===== src/rtl/cat_pkg.sv =====
// Shared definitions for the cat stream filter: attribute bit map, reset
// mask defaults and the match rule used by both the RTL and its model.
package cat_pkg;

  localparam int ATTR_BLACK      = 0;
  localparam int ATTR_RED        = 1;
  localparam int ATTR_STERILIZED = 2;
  localparam int ATTR_MALE       = 3;

  // Widest attribute vector the shared match function accepts.
  localparam int ATTR_MAX_W = 16;

  localparam logic [3:0] DEF_MUST_SET = 4'(1 << ATTR_STERILIZED);
  localparam logic [3:0] DEF_MUST_CLR = 4'(1 << ATTR_MALE);
  localparam logic [3:0] DEF_ANY_OF   = 4'((1 << ATTR_BLACK) | (1 << ATTR_RED));

  // Callers zero-extend narrower vectors; unused upper bits never affect the result.
  function automatic logic cat_match(input logic [ATTR_MAX_W-1:0] attr,
                                     input logic [ATTR_MAX_W-1:0] must_set,
                                     input logic [ATTR_MAX_W-1:0] must_clr,
                                     input logic [ATTR_MAX_W-1:0] any_of);
    return ((attr & must_set) == must_set) &&
           ((attr & must_clr) == '0) &&
           ((any_of == '0) || (|(attr & any_of)));
  endfunction

endpackage


===== src/rtl/cat_id_fifo.sv =====
// Synchronous FIFO with separate wrap-around pointers and an occupancy count;
// the head word is shown combinationally and reads as zero when empty.
module cat_id_fifo
  import cat_pkg::*;
#(
  parameter int DATA_W = 8,
  parameter int DEPTH  = 4
) (
  input  logic                       clk,
  input  logic                       rst_n,
  input  logic                       push,
  input  logic [DATA_W-1:0]          din,
  input  logic                       pop,
  output logic [DATA_W-1:0]          dout,
  output logic                       full,
  output logic                       empty,
  output logic [$clog2(DEPTH):0]     count
);

  localparam int                PTR_W   = $clog2(DEPTH);
  localparam logic [PTR_W-1:0]  PTR_ONE = PTR_W'(1);
  localparam logic [PTR_W:0]    CNT_ONE = (PTR_W + 1)'(1);
  localparam logic [PTR_W:0]    DEPTH_C = (PTR_W + 1)'(DEPTH);

  logic [DATA_W-1:0] mem_q [DEPTH];
  logic [DATA_W-1:0] mem_d [DEPTH];
  logic [PTR_W-1:0]  wr_ptr_q, wr_ptr_d;
  logic [PTR_W-1:0]  rd_ptr_q, rd_ptr_d;
  logic [PTR_W:0]    count_q, count_d;
  logic              do_push, do_pop;

  assign full    = (count_q == DEPTH_C);
  assign empty   = (count_q == '0);
  assign count   = count_q;
  assign dout    = empty ? '0 : mem_q[rd_ptr_q];
  assign do_push = push && !full;
  assign do_pop  = pop && !empty;

  always_comb begin
    // NOTE: every output gets a default first so no path through the block can infer a latch.
    mem_d    = mem_q;
    wr_ptr_d = wr_ptr_q;
    rd_ptr_d = rd_ptr_q;
    count_d  = count_q;
    if (do_push) begin
      mem_d[wr_ptr_q] = din;
      wr_ptr_d        = wr_ptr_q + PTR_ONE;
    end
    if (do_pop) begin
      rd_ptr_d = rd_ptr_q + PTR_ONE;
    end
    case ({do_push, do_pop})
      2'b10:   count_d = count_q + CNT_ONE;
      2'b01:   count_d = count_q - CNT_ONE;
      default: count_d = count_q;
    endcase
  end

  // NOTE: storage is not reset; emptiness is tracked by count_q and dout is masked when empty.
  always_ff @(posedge clk) begin
    mem_q <= mem_d;
  end

  always_ff @(posedge clk or negedge rst_n) begin
    // NOTE: sequential state uses non-blocking assignments so all flops update together.
    if (!rst_n) begin
      wr_ptr_q <= '0;
      rd_ptr_q <= '0;
      count_q  <= '0;
    end else begin
      wr_ptr_q <= wr_ptr_d;
      rd_ptr_q <= rd_ptr_d;
      count_q  <= count_d;
    end
  end

endmodule


===== src/rtl/cat_stream_filter.sv =====
// Streaming cat selector: accepts records, tests them against programmable
// masks, queues matching IDs and keeps saturating seen/match statistics.
module cat_stream_filter
  import cat_pkg::*;
#(
  parameter int                ATTR_W       = 4,
  parameter int                ID_W         = 8,
  parameter int                DEPTH        = 4,
  parameter int                CNT_W        = 16,
  parameter logic [ATTR_W-1:0] RST_MUST_SET = ATTR_W'(DEF_MUST_SET),
  parameter logic [ATTR_W-1:0] RST_MUST_CLR = ATTR_W'(DEF_MUST_CLR),
  parameter logic [ATTR_W-1:0] RST_ANY_OF   = ATTR_W'(DEF_ANY_OF)
) (
  input  logic              Clk,
  input  logic              ResetN,
  input  logic              InValid,
  output logic              InReady,
  input  logic [ID_W-1:0]   InId,
  input  logic [ATTR_W-1:0] InAttr,
  input  logic              CfgLoad,
  input  logic [ATTR_W-1:0] CfgMustSet,
  input  logic [ATTR_W-1:0] CfgMustClr,
  input  logic [ATTR_W-1:0] CfgAnyOf,
  output logic              OutValid,
  input  logic              OutReady,
  output logic [ID_W-1:0]   OutId,
  input  logic              ClearStats,
  output logic [CNT_W-1:0]  SeenCount,
  output logic [CNT_W-1:0]  MatchCount
);

  localparam int               PTR_W   = $clog2(DEPTH);
  localparam logic [PTR_W:0]   DEPTH_C = (PTR_W + 1)'(DEPTH);
  localparam logic [CNT_W-1:0] CNT_MAX = '1;
  localparam logic [CNT_W-1:0] CNT_ONE = CNT_W'(1);

  logic [ATTR_W-1:0] must_set_q, must_set_d;
  logic [ATTR_W-1:0] must_clr_q, must_clr_d;
  logic [ATTR_W-1:0] any_of_q, any_of_d;
  logic [CNT_W-1:0]  seen_q, seen_d;
  logic [CNT_W-1:0]  match_q, match_d;
  logic              accept, rec_match, fifo_push, fifo_pop;
  logic              fifo_full, fifo_empty;
  logic [PTR_W:0]    fifo_count;

  // Ready depends only on registered occupancy, never on OutReady.
  assign InReady   = (fifo_count < DEPTH_C);
  assign accept    = InValid && InReady;
  assign rec_match = cat_match(ATTR_MAX_W'(InAttr), ATTR_MAX_W'(must_set_q),
                               ATTR_MAX_W'(must_clr_q), ATTR_MAX_W'(any_of_q));
  assign fifo_push = accept && rec_match;
  assign OutValid  = !fifo_empty;
  assign fifo_pop  = OutValid && OutReady;

  // New masks take effect from the next edge, so a record in the load cycle sees the old ones.
  always_comb begin
    must_set_d = must_set_q;
    must_clr_d = must_clr_q;
    any_of_d   = any_of_q;
    if (CfgLoad) begin
      must_set_d = CfgMustSet;
      must_clr_d = CfgMustClr;
      any_of_d   = CfgAnyOf;
    end
  end

  always_comb begin
    seen_d  = seen_q;
    match_d = match_q;
    if (ClearStats) begin
      seen_d  = '0;
      match_d = '0;
    end else if (accept) begin
      if (seen_q != CNT_MAX) seen_d = seen_q + CNT_ONE;
      if (rec_match && (match_q != CNT_MAX)) match_d = match_q + CNT_ONE;
    end
  end

  always_ff @(posedge Clk or negedge ResetN) begin
    if (!ResetN) begin
      must_set_q <= RST_MUST_SET;
      must_clr_q <= RST_MUST_CLR;
      any_of_q   <= RST_ANY_OF;
      seen_q     <= '0;
      match_q    <= '0;
    end else begin
      must_set_q <= must_set_d;
      must_clr_q <= must_clr_d;
      any_of_q   <= any_of_d;
      seen_q     <= seen_d;
      match_q    <= match_d;
    end
  end

  assign SeenCount  = seen_q;
  assign MatchCount = match_q;

  cat_id_fifo #(
    .DATA_W (ID_W),
    .DEPTH  (DEPTH)
  ) u_fifo (
    .clk   (Clk),
    .rst_n (ResetN),
    .push  (fifo_push),
    .din   (InId),
    .pop   (fifo_pop),
    .dout  (OutId),
    .full  (fifo_full),
    .empty (fifo_empty),
    .count (fifo_count)
  );

  full_flag_consistent : assert property (@(posedge Clk) disable iff (!ResetN)
    fifo_full == (fifo_count == DEPTH_C));

endmodule


===== config.mk =====
export PLATFORM = asap7
export DESIGN_NAME = cat_stream_filter
export DESIGN_NICKNAME = d
export VERILOG_FILES = /design/src/rtl/cat_pkg.sv /design/src/rtl/cat_id_fifo.sv /design/src/rtl/cat_stream_filter.sv
export SDC_FILE = /design/constraint.sdc
export NUM_CORES = 1
export LEC_CHECK = 0
export BUFFER_PORTS_ARGS = -buffer_cell BUFx2_ASAP7_75t_R
export CAP_MARGIN = 20
export CELL_PAD_IN_SITES_DETAIL_PLACEMENT = 0
export CELL_PAD_IN_SITES_GLOBAL_PLACEMENT = 1
export CORE_ASPECT_RATIO = 0.7
export CORE_MARGIN = 2
export CORE_UTILIZATION = 35
export CORNER = BC
export DETAILED_ROUTE_END_ITERATION = 10
export GPL_ROUTABILITY_DRIVEN = 0
export PLACE_DENSITY = 0.74
export SLEW_MARGIN = 5
export SYNTH_ARGS = -nofsm -noshare
export SYNTH_HDL_FRONTEND = slang
export SYNTH_HIERARCHICAL = 1
export SYNTH_MINIMUM_KEEP_SIZE = 0
export SYNTH_SLANG_ARGS = --single-unit

===== constraint.sdc =====
# times in ps, capacitances in fF
create_clock -name Clk -period 475 [get_ports Clk]
set_clock_uncertainty 15 [all_clocks]
set_input_delay 95 -clock Clk [delete_from_list [all_inputs] [get_ports Clk]]
set_output_delay 95 -clock Clk [all_outputs]
set_load 2 [all_outputs]

===== asap7_excerpts/config.mk =====
# Some lines of asap7/config.mk
# The design's config.mk overrides what is set with ?=.
export DONT_USE_CELLS          = *x1p*_ASAP7* *xp*_ASAP7*
export DONT_USE_CELLS          += SDF* ICG*
export IO_PLACER_H             ?= M4
export IO_PLACER_V             ?= M5
export PLACE_DENSITY ?= 0.60
export MIN_ROUTING_LAYER       ?= M2
export MIN_CLK_ROUTING_LAYER   ?= M4
export MAX_ROUTING_LAYER       ?= M7

===== asap7_excerpts/tech.lef =====
# Some lines of asap7/lef/asap7_tech_1x_201209.lef
LAYER M2
  TYPE ROUTING ;
  DIRECTION HORIZONTAL ;
  WIDTH 0.018 ;
  PITCH 0.045 0.036 ;
END M2
LAYER M3
  TYPE ROUTING ;
  DIRECTION VERTICAL ;
  PITCH 0.036 ;
  WIDTH 0.018 ;
END M3
LAYER M4
  TYPE ROUTING ;
  DIRECTION HORIZONTAL ;
  PITCH 0.048 ;
  WIDTH 0.024 ;
END M4
LAYER M5
  TYPE ROUTING ;
  DIRECTION VERTICAL ;
  PITCH 0.048 ;
  WIDTH 0.024 ;
END M5
LAYER M6
  TYPE ROUTING ;
  DIRECTION HORIZONTAL ;
  PITCH 0.064 ;
  WIDTH 0.032 ;
END M6
LAYER M7
  TYPE ROUTING ;
  DIRECTION VERTICAL ;
  PITCH 0.064 ;
  WIDTH 0.032 ;
  TYPE ROUTING ;
  DIRECTION VERTICAL ;
END M7
# Some lines of asap7/lef/asap7sc7p5t_28_R_1x_220121a.lef
SITE asap7sc7p5t
  CLASS CORE ;
  SIZE 0.054 BY 0.270 ;
END asap7sc7p5t

===== asap7_excerpts/setRC.tcl =====
# Some lines of asap7/setRC.tcl
# kohm/um and fF/um, for estimates until the routed wires are extracted.
set_layer_rc -layer M2 -resistance 4.62311E-02 -capacitance 1.84542E-01
set_layer_rc -layer M3 -resistance 3.63251E-02 -capacitance 1.53955E-01
set_layer_rc -layer M4 -resistance 2.03083E-02 -capacitance 1.89434E-01
set_layer_rc -layer M5 -resistance 1.93005E-02 -capacitance 1.71593E-01
set_layer_rc -layer M6 -resistance 1.18619E-02 -capacitance 1.76146E-01
set_layer_rc -layer M7 -resistance 1.25311E-02 -capacitance 1.47030E-01
set_wire_rc -signal -resistance 3.23151E-02 -capacitance 1.73323E-01
set_wire_rc -clock -resistance 5.13971E-02 -capacitance 1.44549E-01

===== asap7_excerpts/cells.lib =====
/* Parts of the Liberty data used for synthesis and timing (excerpt, values as in the source). It
   holds, for a selection of cell families, the type with the most instances after synthesis (run
   1). It also covers part of the worst setup path after layout (run 1). Delay tables are given for
   some arcs of that path. All files have the units and conditions of the first. Everything else is
   left out. */
/* asap7/lib/NLDM/asap7sc7p5t_AO_RVT_FF_nldm_211120.lib.gz */
library (asap7sc7p5t_AO_RVT_FF_nldm_211120) {
  delay_model : table_lookup;
  capacitive_load_unit (1,ff);
  leakage_power_unit : "1pW";
  time_unit : "1ps";
  voltage_unit : "1V";
  nom_temperature : 0;
  nom_voltage : 0.77;
  operating_conditions (PVT_0P77V_0C) {
    process : 1;
    temperature : 0;
    voltage : 0.77;
  }
  cell (AO21x1_ASAP7_75t_R) {
    area : 0.08748;
    leakage_power () {
      value : 82.0151;
    }
    pin (Y) {
      direction : output;
      function : "(A1 * A2) + (B)";
    }
    pin (A1) {
      direction : input;
      capacitance : 0.620008;
    }
    pin (A2) {
      direction : input;
      capacitance : 0.634173;
    }
    pin (B) {
      direction : input;
      capacitance : 0.634463;
    }
  }
}
/* asap7/lib/NLDM/asap7sc7p5t_INVBUF_RVT_FF_nldm_220122.lib.gz */
library (asap7sc7p5t_INVBUF_RVT_FF_nldm_211120) {
  cell (INVx1_ASAP7_75t_R) {
    area : 0.04374;
    leakage_power () {
      value : 32.6162;
    }
    pin (Y) {
      direction : output;
      function : "!A";
    }
    pin (A) {
      direction : input;
      capacitance : 0.683716;
    }
  }
}
/* asap7/lib/NLDM/asap7sc7p5t_OA_RVT_FF_nldm_211120.lib.gz */
library (asap7sc7p5t_OA_RVT_FF_nldm_211120) {
  lu_table_template (delay_template_7x7_x1) {
    variable_1 : input_net_transition;
    variable_2 : total_output_net_capacitance;
  }
  cell (OA21x2_ASAP7_75t_R) {
    area : 0.10206;
    pin (Y) {
      direction : output;
      function : "(A1 * B) + (A2 * B)";
      timing () {
        related_pin : "A1";
        timing_sense : positive_unate;
        timing_type : combinational;
        cell_rise (delay_template_7x7_x1) {
          index_1 ("5, 10, 20, 40, 80, 160, 320");
          index_2 ("1.44, 2.88, 5.76, 11.52, 23.04, 46.08, 92.16");
          values ( \
            "15.7801, 18.3333, 22.7067, 30.6648, 46.0091, 76.4574, 137.218", \
            "17.2546, 19.8084, 24.1784, 32.1385, 47.4927, 77.9388, 138.706", \
            "20.0816, 22.6091, 26.9702, 34.9336, 50.287, 80.7305, 141.501", \
            "24.225, 26.8158, 31.2289, 39.2793, 54.6635, 85.1009, 145.87", \
            "29.7245, 32.3504, 36.7253, 44.8101, 60.2376, 90.7811, 151.581", \
            "36.7667, 39.6099, 44.1351, 52.1451, 67.4722, 97.9856, 158.933", \
            "45.6464, 48.9037, 53.8097, 61.9531, 77.3175, 107.738, 168.625" \
          );
        }
      }
    }
    pin (A1) {
      direction : input;
      capacitance : 0.618357;
    }
    pin (A2) {
      direction : input;
      capacitance : 0.64849;
    }
    pin (B) {
      direction : input;
      capacitance : 0.636321;
    }
  }
}
/* asap7/lib/NLDM/asap7sc7p5t_SIMPLE_RVT_FF_nldm_211120.lib.gz */
library (asap7sc7p5t_SIMPLE_RVT_FF_nldm_250407) {
  cell (NAND2x1_ASAP7_75t_R) {
    area : 0.08748;
    cell_leakage_power : 73.0228;
    leakage_power () {
      value : 73.0228;
    }
    pin (Y) {
      direction : output;
      function : "(!A) + (!B)";
    }
    pin (A) {
      direction : input;
      capacitance : 1.07898;
    }
    pin (B) {
      direction : input;
      capacitance : 1.08055;
    }
  }
  cell (NOR2x1_ASAP7_75t_R) {
    area : 0.08748;
    cell_leakage_power : 45.8729;
    leakage_power () {
      value : 45.8729;
    }
    pin (Y) {
      direction : output;
      function : "(!A * !B)";
    }
    pin (A) {
      direction : input;
      capacitance : 1.08944;
    }
    pin (B) {
      direction : input;
      capacitance : 1.10419;
    }
  }
}
/* asap7/lib/NLDM/asap7sc7p5t_SEQ_RVT_FF_nldm_220123.lib */
library (asap7sc7p5t_SEQ_RVT_FF_nldm_220123) {
  lu_table_template (delay_template_7x7) {
    variable_1 : input_net_transition;
    variable_2 : total_output_net_capacitance;
  }
  cell (DFFASRHQNx1_ASAP7_75t_R) {
    area : 0.37908;
    leakage_power () {
      value : 190.671;
    }
    pin (QN) {
      direction : output;
      function : "IQN";
      timing () {
        related_pin : "CLK";
        timing_sense : non_unate;
        timing_type : rising_edge;
        cell_fall (delay_template_7x7) {
          index_1 ("5, 10, 20, 40, 80, 160, 320");
          index_2 ("0.72, 1.44, 2.88, 5.76, 11.52, 23.04, 46.08");
          values ( \
            "36.5224, 40.4407, 46.7566, 56.3899, 71.9257, 99.6584, 153.253", \
            "38.0546, 41.9779, 48.2945, 57.9249, 73.4601, 101.169, 154.744", \
            "40.8568, 44.7739, 51.0991, 60.73, 76.2625, 103.966, 157.508", \
            "45.0069, 48.9207, 55.2367, 64.8754, 80.4174, 108.155, 161.747", \
            "50.5199, 54.4289, 60.7485, 70.3828, 85.9414, 113.695, 167.257", \
            "57.7569, 61.6462, 67.9493, 77.5765, 93.1119, 120.851, 174.49", \
            "66.8251, 70.6945, 76.9778, 86.5942, 102.135, 129.85, 183.41" \
          );
        }
      }
    }
    pin (CLK) {
      direction : input;
      capacitance : 0.503152;
    }
    pin (D) {
      direction : input;
      capacitance : 0.623429;
    }
    pin (RESETN) {
      direction : input;
      capacitance : 0.802909;
    }
    pin (SETN) {
      direction : input;
      capacitance : 1.16446;
    }
    ff (IQN,IQNN) {
      clear : "!SETN";
      clocked_on : "CLK";
      next_state : "!D";
      preset : "!RESETN";
    }
  }
}

Yosys cells after proc, flatten, opt, wreduce, memory -nomap -nowiden
Cells that the tools add are included.
Cells by class
  bitwise logic cells: 5
  reductions and logical operators: 22
  $add $sub $neg: 6
  equal/unequal tests: 6
  multiplexer cells: 14
  order comparisons: 4
Operators with widths (count)
  2-to-1 mux 16 bit: 6
  adder 16 x 1 -> 16 bit, second input constant: 2
  bitwise mux 32 bit: 1
  2-to-1 mux 8 bit: 4
  != test 16 bit, second input constant: 2
  binary-select mux 8 bit (select 2 bit): 1
  demux 8 bit (select 2 bit): 1
  zero test 16 bit: 1
  OR reduction 16 bit: 1
  bitwise AND 4 bit: 3
  logical AND 1 bit: 9
  nonzero test 2 bit: 4
  >= comparator 3 bit, second input constant: 2
  inverter 2 -> 3 bit: 2
  one-hot mux 3 bit (2 select lines): 1
  adder 2 x 1 -> 2 bit, second input constant: 2
  equality test 4 bit: 1
  zero test 4 bit: 1
  AND reduction 2 bit: 2
  adder 3 x 1 -> 3 bit, second input constant: 1
  equality test 3 bit, second input constant: 1
  zero test 3 bit: 1
  less-than comparator 3 x 1 -> 1 bit, second input constant: 1
  less-than comparator 3 bit, second input constant: 1
  other kinds (5): 6
Word-level totals
  output and inout bits: 42
  register bits: 83
  word-level logic and storage cells: 69
  bits of input ports: 30

Longest topological paths before layout
Gate-level depths: netlist (run 1).
  word-level depth: 8
  gate-level depth with buffers: 12
  depth with buffers taken out: 10

Hierarchy
The synthesis (run 1) kept the hierarchy.
Modules (own cells, without submodules)
  cat_stream_filter: seq. area each 16.680 µm², times used 1, area each 35.400 µm², cells each 257
  cat_id_fifo: seq. area each 11.985 µm², times used 1, area each 28.285 µm², cells each 215

Worst setup path before layout (run 1)
Ideal clock, no wire load.
  path kind: input-to-reg
  from: input InAttr[3]
  to: register u_fifo/mem_q[24] (netlist bit)
  path buffers: 1
  required time: 445.0 ps
  library setup time: 15.0 ps
  path slack: 162.1 ps
  arrival: 282.9 ps
  cell stages on the path: 10
  cell sequence: AND2x2 AO21x1 AND5x1 NAND2x1 INVx1 AND3x1 OAI21x1 BUFx6f NAND2x1 OA21x2
On the way
  cells in the longest elaborated chain, start to end: 6
  elaborated cells on any way between the ends: 11
RTL lines
  start, declared: RTL line cat_stream_filter.sv:19  | input logic [ATTR_W-1:0] InAttr,
  bitwise AND 4 bit (on tied branches): RTL line cat_pkg.sv:23, cat_pkg.sv:22, cat_pkg.sv:24
  zero test 16 bit (tied with other cells): RTL line cat_pkg.sv:23  | ((attr & must_clr) == '0) &&
  logical AND 1 bit / logical OR 1 bit (equally long branches): RTL line cat_pkg.sv:22, cat_pkg.sv:24
  logical AND 1 bit *: RTL line cat_pkg.sv:23
  logical AND 1 bit *: RTL line cat_stream_filter.sv:51  | assign fifo_push = accept && rec_match;
  via fifo_push: RTL line cat_stream_filter.sv:42  | logic accept, rec_match, fifo_push, fifo_pop;
  logical AND 1 bit *: RTL line cat_id_fifo.sv:36  | assign do_push = push && !full;
  end signal, assigned: RTL line cat_id_fifo.sv:61  | mem_q <= mem_d;
  end, declared: RTL line cat_id_fifo.sv:25  | logic [DATA_W-1:0] mem_q [DEPTH];
Mark *: on every way through the listed nets, which the timed path passes. The rest lies on a longest branch.
A chain may end at the register's enable or synchronous reset.

Final worst setup path (run 1)
  from: register u_fifo.rd_ptr_q[0]
  to: output OutId[1]
On the way
  cells in the longest elaborated chain, start to end: 5
RTL lines
  start, declared: RTL line cat_id_fifo.sv:28  | logic [PTR_W-1:0] rd_ptr_q, rd_ptr_d;
  start signal, assigned: RTL line cat_id_fifo.sv:72  | rd_ptr_q <= rd_ptr_d;
  inverter 2 -> 3 bit (not written as such): RTL line cat_id_fifo.sv:35  | assign dout = empty ? '0 : mem_q[rd_ptr_q];
  binary-select mux 8 bit (select 2 bit): RTL line cat_id_fifo.sv:35
  2-to-1 mux 8 bit (not written as such) (2 in a row): RTL line cat_id_fifo.sv:35
  2-to-1 mux 8 bit: RTL line cat_id_fifo.sv:35
  end, declared: RTL line cat_stream_filter.sv:26  | output logic [ID_W-1:0] OutId,
Every way passes these cells. The select of a mux whose other input is x is not followed.

The excerpt's cells in the synthesized netlist (run 1)
Instances and area
  INVx1: count 73, area 3.193 µm²
  DFFASRHQNx1: count 51, area 19.333 µm²
  NAND2x1: count 47, area 4.112 µm²
  AO21x1: count 45, area 3.937 µm²
  NOR2x1: count 30, area 2.624 µm²
  OA21x2: count 28, area 2.858 µm²
  types not in the excerpt (34): count 198, area 27.629 µm²
  all cells: count 472, area 63.685 µm²

Cell delays on the worst setup path of the routed design (run 1)
Loads are pin plus wire capacitance. Wire resistance can move a delay away from a plain table lookup.
Launch
  path kind: reg-to-output
  launch clock arrival: 47.7 ps
Arc by arc
  DFFASRHQNx1: arc CLK to QN, edge in and out rise to fall, input wire delay 0.0 ps, slew at the input 18.1 ps, output load 31.54 fF, cell delay 116.9 ps
  NAND2x1: arc A to Y, edge in and out fall to rise, input wire delay 14.2 ps, slew at the input 181.6 ps, output load 0.47 fF, cell delay 32.0 ps
  OA211x2: arc B to Y, edge in and out rise to rise, input wire delay 0.0 ps, slew at the input 31.5 ps, output load 0.67 fF, cell delay 23.5 ps
  OA21x2: arc A1 to Y, edge in and out rise to rise, input wire delay 0.0 ps, slew at the input 12.6 ps, output load 0.94 fF, cell delay 17.1 ps
  BUFx2: arc A to Y, edge in and out rise to rise, input wire delay 0.1 ps, slew at the input 8.5 ps, output load 2.20 fF, cell delay 15.0 ps
End of the path
  arrival: 266.9 ps
  required time: 365.0 ps
  path slack: 98.1 ps

==> reports/qor.txt, run 1 <==
Reg2reg start = u_fifo/count[2]$_DFFE_PN0P_
Wirelength, routed = 1290 um
Critical path capture point type = output pin
# clock sinks = 83
Via density = 6.55
Area growth syn-to-layout = 15.0%
Max-slew violations = 0
Worst VDD drop = 0.00382 V
Gr ovfl total = 0
Crit path DAT = 267 ps
Setup CP Type = reg -> out
DR DRC count = 0
Placed cells = 651
# IOs = 72
Top-area cell type share of the netlist area = 30.4%
Detail Route Antenna Nets = 0
Final core utilization = 41.3%
Register area share after synthesis = 45.0%
Yosys reg bits = 83
CTS tree = done
First-pass GRT wire length = 2040 um
Sw frac = 29.5%
Setup violators final = 0
Vias after detailed routing = 4369
Max-Cap Viols = 0
PortBufs = 71
Gate power share = 21.5%
CTS Buffer Depth = 2
Slew headroom = 33.7%
Die W = 20.1 um
Hold Path Origin = SeenCount[15]$_DFFE_PN0P_
Distinct cells, synth = 40
Synthesis Warnings = 33
Crit-path max FO = 33
Resized Gates After CTS = 0
Internal Pwr Total = 0.475 mW
Final hold vios = 0
WP data required = 365 ps
Setup slack after layout = 98.1 ps
Num CTS Buffers = 9
Syn_area_per_cell = 0.135 um2
M2 Usage GRT = 11.8%
P_leak = 39.4 nW
CTS clk-pin slew, worst paths = 21 ps
Clock group share of total power = 30.3%
HP Class = reg -> reg
Core Region = 178 um2
P per Cell Area = 9200 nW/um2
Top achievable clock speed = 2650 MHz
Clk Latency, worst-skew pair = 49 ps
Top Usage Layer GRT = M2
CP Launch Point = u_fifo/rd_ptr_q[0]$_DFFE_PN0P_
Mapped Cells = 472
DRT Pass-1 Iters = 4
GRT Total Usage = 5.12%
Final worst path period need = 377 ps
Post-Syn Area = 63.7 um2
Die area = 308 um2
Fin Setup TNS = 0 ps
Row cnt = 41
NetSw = 0.199 mW
Ys flop type = DFFASRHQNx1
Largest net degree at the start of global routing = 52
RSZ-0062 raised after global routing = no
Drt wl/cell = 1.93 um
Period utilisation layout = 79.3%
Status = finished, final reports clean
Antenna cell count = 0
Initial DRC Count = 173
Hold-fix buffers, CTS = 0
Async SR Flop Fraction = 61.4%
CTS H-tree lvls = 3
Die height = 15.3 um
M4 GRT Util = 2.47%
M3 usage = 9.20%
Sequential Power Share = 48.1%
Least-Margin Pin Slew = 212 ps
Layout net count = 610
Clk root buf = BUFx4
Post-synth top area cell = DFFASRHQNx1
Vias in the first global route = 3908
Layout Cells excl Fill = 667
Synth area leaders = DFFASRHQNx1 30%, DFFHQNx1 15%, NAND2x1 6.5%, AO21x1 6.2%, INVx1 5.0%
Initial Utilization = 35.9%
Fraction of layout cells with a size suffix above 1 = 31.5%
CP startpoint kind = flip-flop
Pre-CTS setup slack = 132 ps
DP Wirelength = 942 um
Post-CTS Setup Inserts = 0
-- through the flow --
step | hold WS (ps) | cell area [um2] | power, mW
floorplan | 25.3 | 65.8 | 0.456
global placement | 27.6 | 71.1 | 0.474
detailed placement | 28.2 | 71.1 | 0.477
CTS | 28.3 | 73.2 | 0.678
global route | 29.2 | 73.2 | 0.696
finish | 27.6 | 73.2 | 0.674
-- flip-flops by register name, indices dropped and copies added, names as in the netlist --
register / flops
u_fifo/rd_ptr_q: 2
SeenCount: 16
u_fifo/mem_q: 32
u_fifo/wr_ptr_q: 2
MatchCount: 16
must_clr_q: 4
any_of_q: 4
must_set_q: 4
u_fifo/count: 3
-- per-layer routing --
metal | share of wire (%) | vias up | wire (um)
M7 | 0 | - | 0
M6 | 0 | 0 | 0
M5 | 3.9 | 0 | 50
M4 | 9.8 | 48 | 126
M3 | 45 | 224 | 574
M2 | 42 | 2382 | 537
M1 | - | 1715 | -
-- Yosys cell counts (all sizes together) (2+ instances only) --
cell / instances
OR4: 8
OR2: 3
OR3: 19
OR5: 2
BUF: 23
AND3: 24
NOR3: 6
NOR2: 30
AO21: 47
OA211: 24
NAND2: 49
XNOR2: 11
TIEHI: 2
DFFASRHQN: 51
INV: 74
OAI21: 4
AND2: 15
AND4: 4
AO221: 2
DFFHQN: 32
AOI21: 8
OA21: 28
-- path summary, 6_finish.rpt --
kind	endpoint	slack, ps	depth (start not counted)
setup / recovery	OutId[1]	98	4
hold / removal	SeenCount[15]$_DFFE_PN0P_	28	1
setup reg to reg	u_fifo/mem_q[24]$_DFFE_PP_	151	10
hold reg to reg	SeenCount[15]$_DFFE_PN0P_	28	1
max in group asynchronous	must_set_q[2]$_DFFE_PN1P_	324	1
min in group asynchronous	must_set_q[3]$_DFFE_PN0P_	64	1
-- logic make-up after synthesis --
group / count (synthesis) / share of synthesized area, %
compound gates: 116 / 19.0
flops: 83 / 45.0
buf+inv: 97 / 8.81
simple gates: 162 / 24.0
other cells: 2 / 0.137
xor+xnor: 12 / 3.02
-- worst max-delay path, stage by stage, from the launching register on --
cell and delay [ps]:
DFFASRHQNx1 117, NAND2x1 32, OA211x2 24, OA21x2 17, BUFx2 15
-- placed cells by master (no fill, tap or decap), types with 2 or more instances in the layout --
master	n
INVx1	73
BUFx2	71
DFFASRHQNx1	51
TIEHIx1	51
NAND2x1	47
AO21x1	45
DFFHQNx1	32
NOR2x1	30
OA21x2	28
OA211x2	24
AND3x1	22
OR3x1	17
AND2x2	14
XNOR2x2	11
BUFx4	9
AOI21x1	8
OR4x1	6
NOR3x1	6
OAI21x1	4
BUFx8	4
OR2x2	3
AND4x1	2
AO221x1	2
OR5x1	2
OR4x2	2
AND3x2	2
AND4x2	2
NAND2x2	2
AO21x2	2
-- power by group through the flow --
stage	Sequential, mW	Combinational (mW)	Clock, mW
after global routing	0.327	0.153	0.215
after global placement	0.331	0.143	0
after floorplan	0.314	0.142	0
after CTS	0.325	0.145	0.208
final	0.324	0.145	0.204
after detailed placement	0.332	0.145	0
-- layout make-up --
class / instances / area, um2
clock inverters: 2 / 0.131
flip-flops and latches: 83 / 28.7
inverters: 74 / 3.28
repair buffers: 71 / 5.18
tie cells: 51 / 2.23
multi-input cells: 290 / 29.3
clock buffers: 14 / 2.06
well taps: 82 / 2.39
fillers: 932 / 104
(Power assumes the default switching activity.)
==> run 2, diff against run 1 <==
- ABC_AREA: default -> 1
- PLACE_DENSITY: 0.74 -> 0.73
- clock period: 475 -> 394 ps (I/O delays scaled with it)
==> reports/qor.txt, run 2 <==
Via density = 6.33 (was 6.55)
Die area = 366 um2 (was 308 um2)
PortBufs = 71 (unchanged)
Most frequent cells in the layout = 106 x INVx1, 85 x OAI21x1, 72 x BUFx2, 62 x NOR2x1, 60 x NAND2x1 (was 73 x INVx1, 71 x BUFx2, 51 x DFFASRHQNx1, 51 x TIEHIx1, 47 x NAND2x1)
Synthesis Warnings = 33 (unchanged)
CTS clk-pin slew, worst paths = 20 ps (was 21 ps)
P per Cell Area = 13800 nW/um2 (was 9200 nW/um2)
Fraction of layout cells with a size suffix above 1 = 24.5% (was 31.5%)
Layout net count = 759 (was 610)
Reg2reg start = u_fifo/count[2]$_DFFE_PN0P_ (unchanged)
Initial Utilization = 35.7% (was 35.9%)
Post-Syn Area = 79.5 um2 (was 63.7 um2)
WP data required = 300 ps (was 365 ps)
Top Usage Layer GRT = M2 (unchanged)
Vias after detailed routing = 5232 (was 4369)
Hold_ws = 23.5 ps (was 27.6 ps)
CP max-delay cell = DFFASRHQNx1 (unchanged)
Placed cells = 809 (was 651)
CTS tree = done (unchanged)
Slew headroom = 38.7% (was 33.7%)
Setup violators final = 0 (unchanged)
Crit path DAT = 233 ps (was 267 ps)
Setup CP Type = reg -> out (unchanged)
Final hold vios = 0 (unchanged)
Final worst path period need = 327 ps
Status = finished, final reports clean (unchanged)
CTS Buffer Depth = 2 (unchanged)
WP buf/inv = 2 (was 1)
Initial DRC Count = 55 (was 173)
CTS H-tree lvls = 3 (unchanged)
Period utilisation layout = 83.0%
HP Class = in -> reg (was reg -> reg)
M3 usage = 10.1% (was 9.20%)
First-pass GRT wire length = 2570 um (was 2040 um)
Vias in the first global route = 4905 (was 3908)
CP dominant cell by count = AO21x1
Max-Cap Viols = 0 (unchanged)
Gr ovfl total = 0 (unchanged)
RSZ-0062 raised after global routing = no (unchanged)
Antenna cell count = 0 (unchanged)
Hold-fix buffers, CTS = 0 (unchanged)
Max-slew violations = 0 (unchanged)
Max incr delay on CP = 72 ps (was 117 ps)
Die height = 16.6 um (was 15.3 um)
M2 Usage GRT = 12.9% (was 11.8%)
Design Power = 1.25 mW (was 0.674 mW)
Critical path capture point type = output pin (unchanged)
Resized Gates After CTS = 0 (unchanged)
M4 GRT Util = 2.38% (was 2.47%)
Clk root buf = BUFx4 (unchanged)
CP Launch Point = u_fifo/rd_ptr_q[0]$_DFFE_PN0P_ (unchanged)
Final core utilization = 40.6% (was 41.3%)
Die W = 22.0 um (was 20.1 um)
P_leak = 46.9 nW (was 39.4 nW)
Drt wl/cell = 1.96 um (was 1.93 um)
Crit-path max FO = 11 (was 33)
Row cnt = 46 (was 41)
Wirelength, routed = 1620 um (was 1290 um)
Syn_area_per_cell = 0.131 um2 (was 0.135 um2)
Worst VDD drop = 0.00385 V (was 0.00382 V)
Kind of cell adding the most delay to the critical path = flip-flops (unchanged)
Top achievable clock speed = 3060 MHz
CP startpoint kind = flip-flop (unchanged)
Post-CTS Setup Inserts = 0 (unchanged)
Area growth syn-to-layout = 13.8% (was 15.0%)
Top reg by flops = u_fifo/mem_q (unchanged)
CP cell instances = INVx1 > AO21x1 > AO21x1 > AOI21x1 > BUFx2 (was NAND2x1 > OA211x2 > OA21x2 > BUFx2)
DR DRC count = 0 (unchanged)
# IOs = 72 (unchanged)
Most common cell after layout, fill and taps aside = INVx1 (unchanged)
Core Region = 223 um2 (was 178 um2)
DRT Pass-1 Iters = 4 (unchanged)
Max reg flops = 32 (unchanged)
Hold Path Origin = CfgMustClr[3] (was SeenCount[15]$_DFFE_PN0P_)
GRT Total Usage = 5.47% (was 5.12%)
Mapped Cells = 609 (was 472)
Least-Margin Pin Slew = 196 ps (was 212 ps)
Num CTS Buffers = 9 (unchanged)
DP Wirelength = 1240 um (was 942 um)
Detail Route Antenna Nets = 0 (unchanged)
Largest net degree at the start of global routing = 52 (unchanged)
Clk Latency, worst-skew pair = 50 ps (was 49 ps)
# clock sinks = 83 (unchanged)
Layout Cells excl Fill = 826 (was 667)
Fin Setup TNS = 0 ps (unchanged)
==> run 2: final timing paths <==
| kind | to | cells past startpoint | slack (ps) |
|---|---|---|---|
| max in group asynchronous | any_of_q[0]$_DFFE_PN1P_ | 1 | 258 |
| hold reg to reg | u_fifo/mem_q[29]$_DFFE_PP_ | 3 | 27 |
| hold / removal | must_clr_q[3]$_DFFE_PN1P_ | 2 | 23 |
| setup reg to reg | MatchCount[14]$_DFFE_PN0P_ | 12 | 98 |
| setup / recovery | OutId[1] | 5 | 67 |
| min in group asynchronous | must_clr_q[1]$_DFFE_PN0P_ | 1 | 45 |
==> run 2: worst reg2reg max path: cells and delay by family (launching register included) <==
kind                   cells  stage delay, ps
flip-flops                 1              61
buffers and inverters      4              74
AND/OR/NAND/NOR            6              75
AO/OA/AOI/OAI              2              59
==> run 2: cell type report <==
cell class / count / area [um2]
Tie cell: 51 / 2.23
Sequential cell: 83 / 28.7
Timing Repair Buffer: 80 / 6.14
Clock inverter: 3 / 0.190
Clock buffer: 13 / 1.98
Fill cell: 1111 / 132
Tap cell: 92 / 2.68
Multi-Input combinational cell: 394 / 43.7
Inverter: 110 / 4.91
==> run 2: per-stage QoR <==
stage / instance area [um2] / worst slack [ps]
final: 90.5 / 67.0
after global routing: 90.5 / 58.4
after CTS: 90.3 / 65.1
after detailed placement: 88.1 / 92.7
after global placement: 88.1 / 95.0
after floorplan: 81.6 / 142
==> run 2: report_power, final <==
part           internal (mW)  total, mW  switching, mW
clock                  0.134      0.250          0.116
sequential             0.384      0.452         0.0677
combinational          0.213      0.550          0.337
==> run 2: metal layers <==
metal	up-vias	part of all wire [%]	wire length (um)
M7	-	0	0
M5	0	2.7	44
M4	56	8.0	129
M6	0	0	0
M2	2865	43	702
M3	219	46	740
M1	2092	-	-
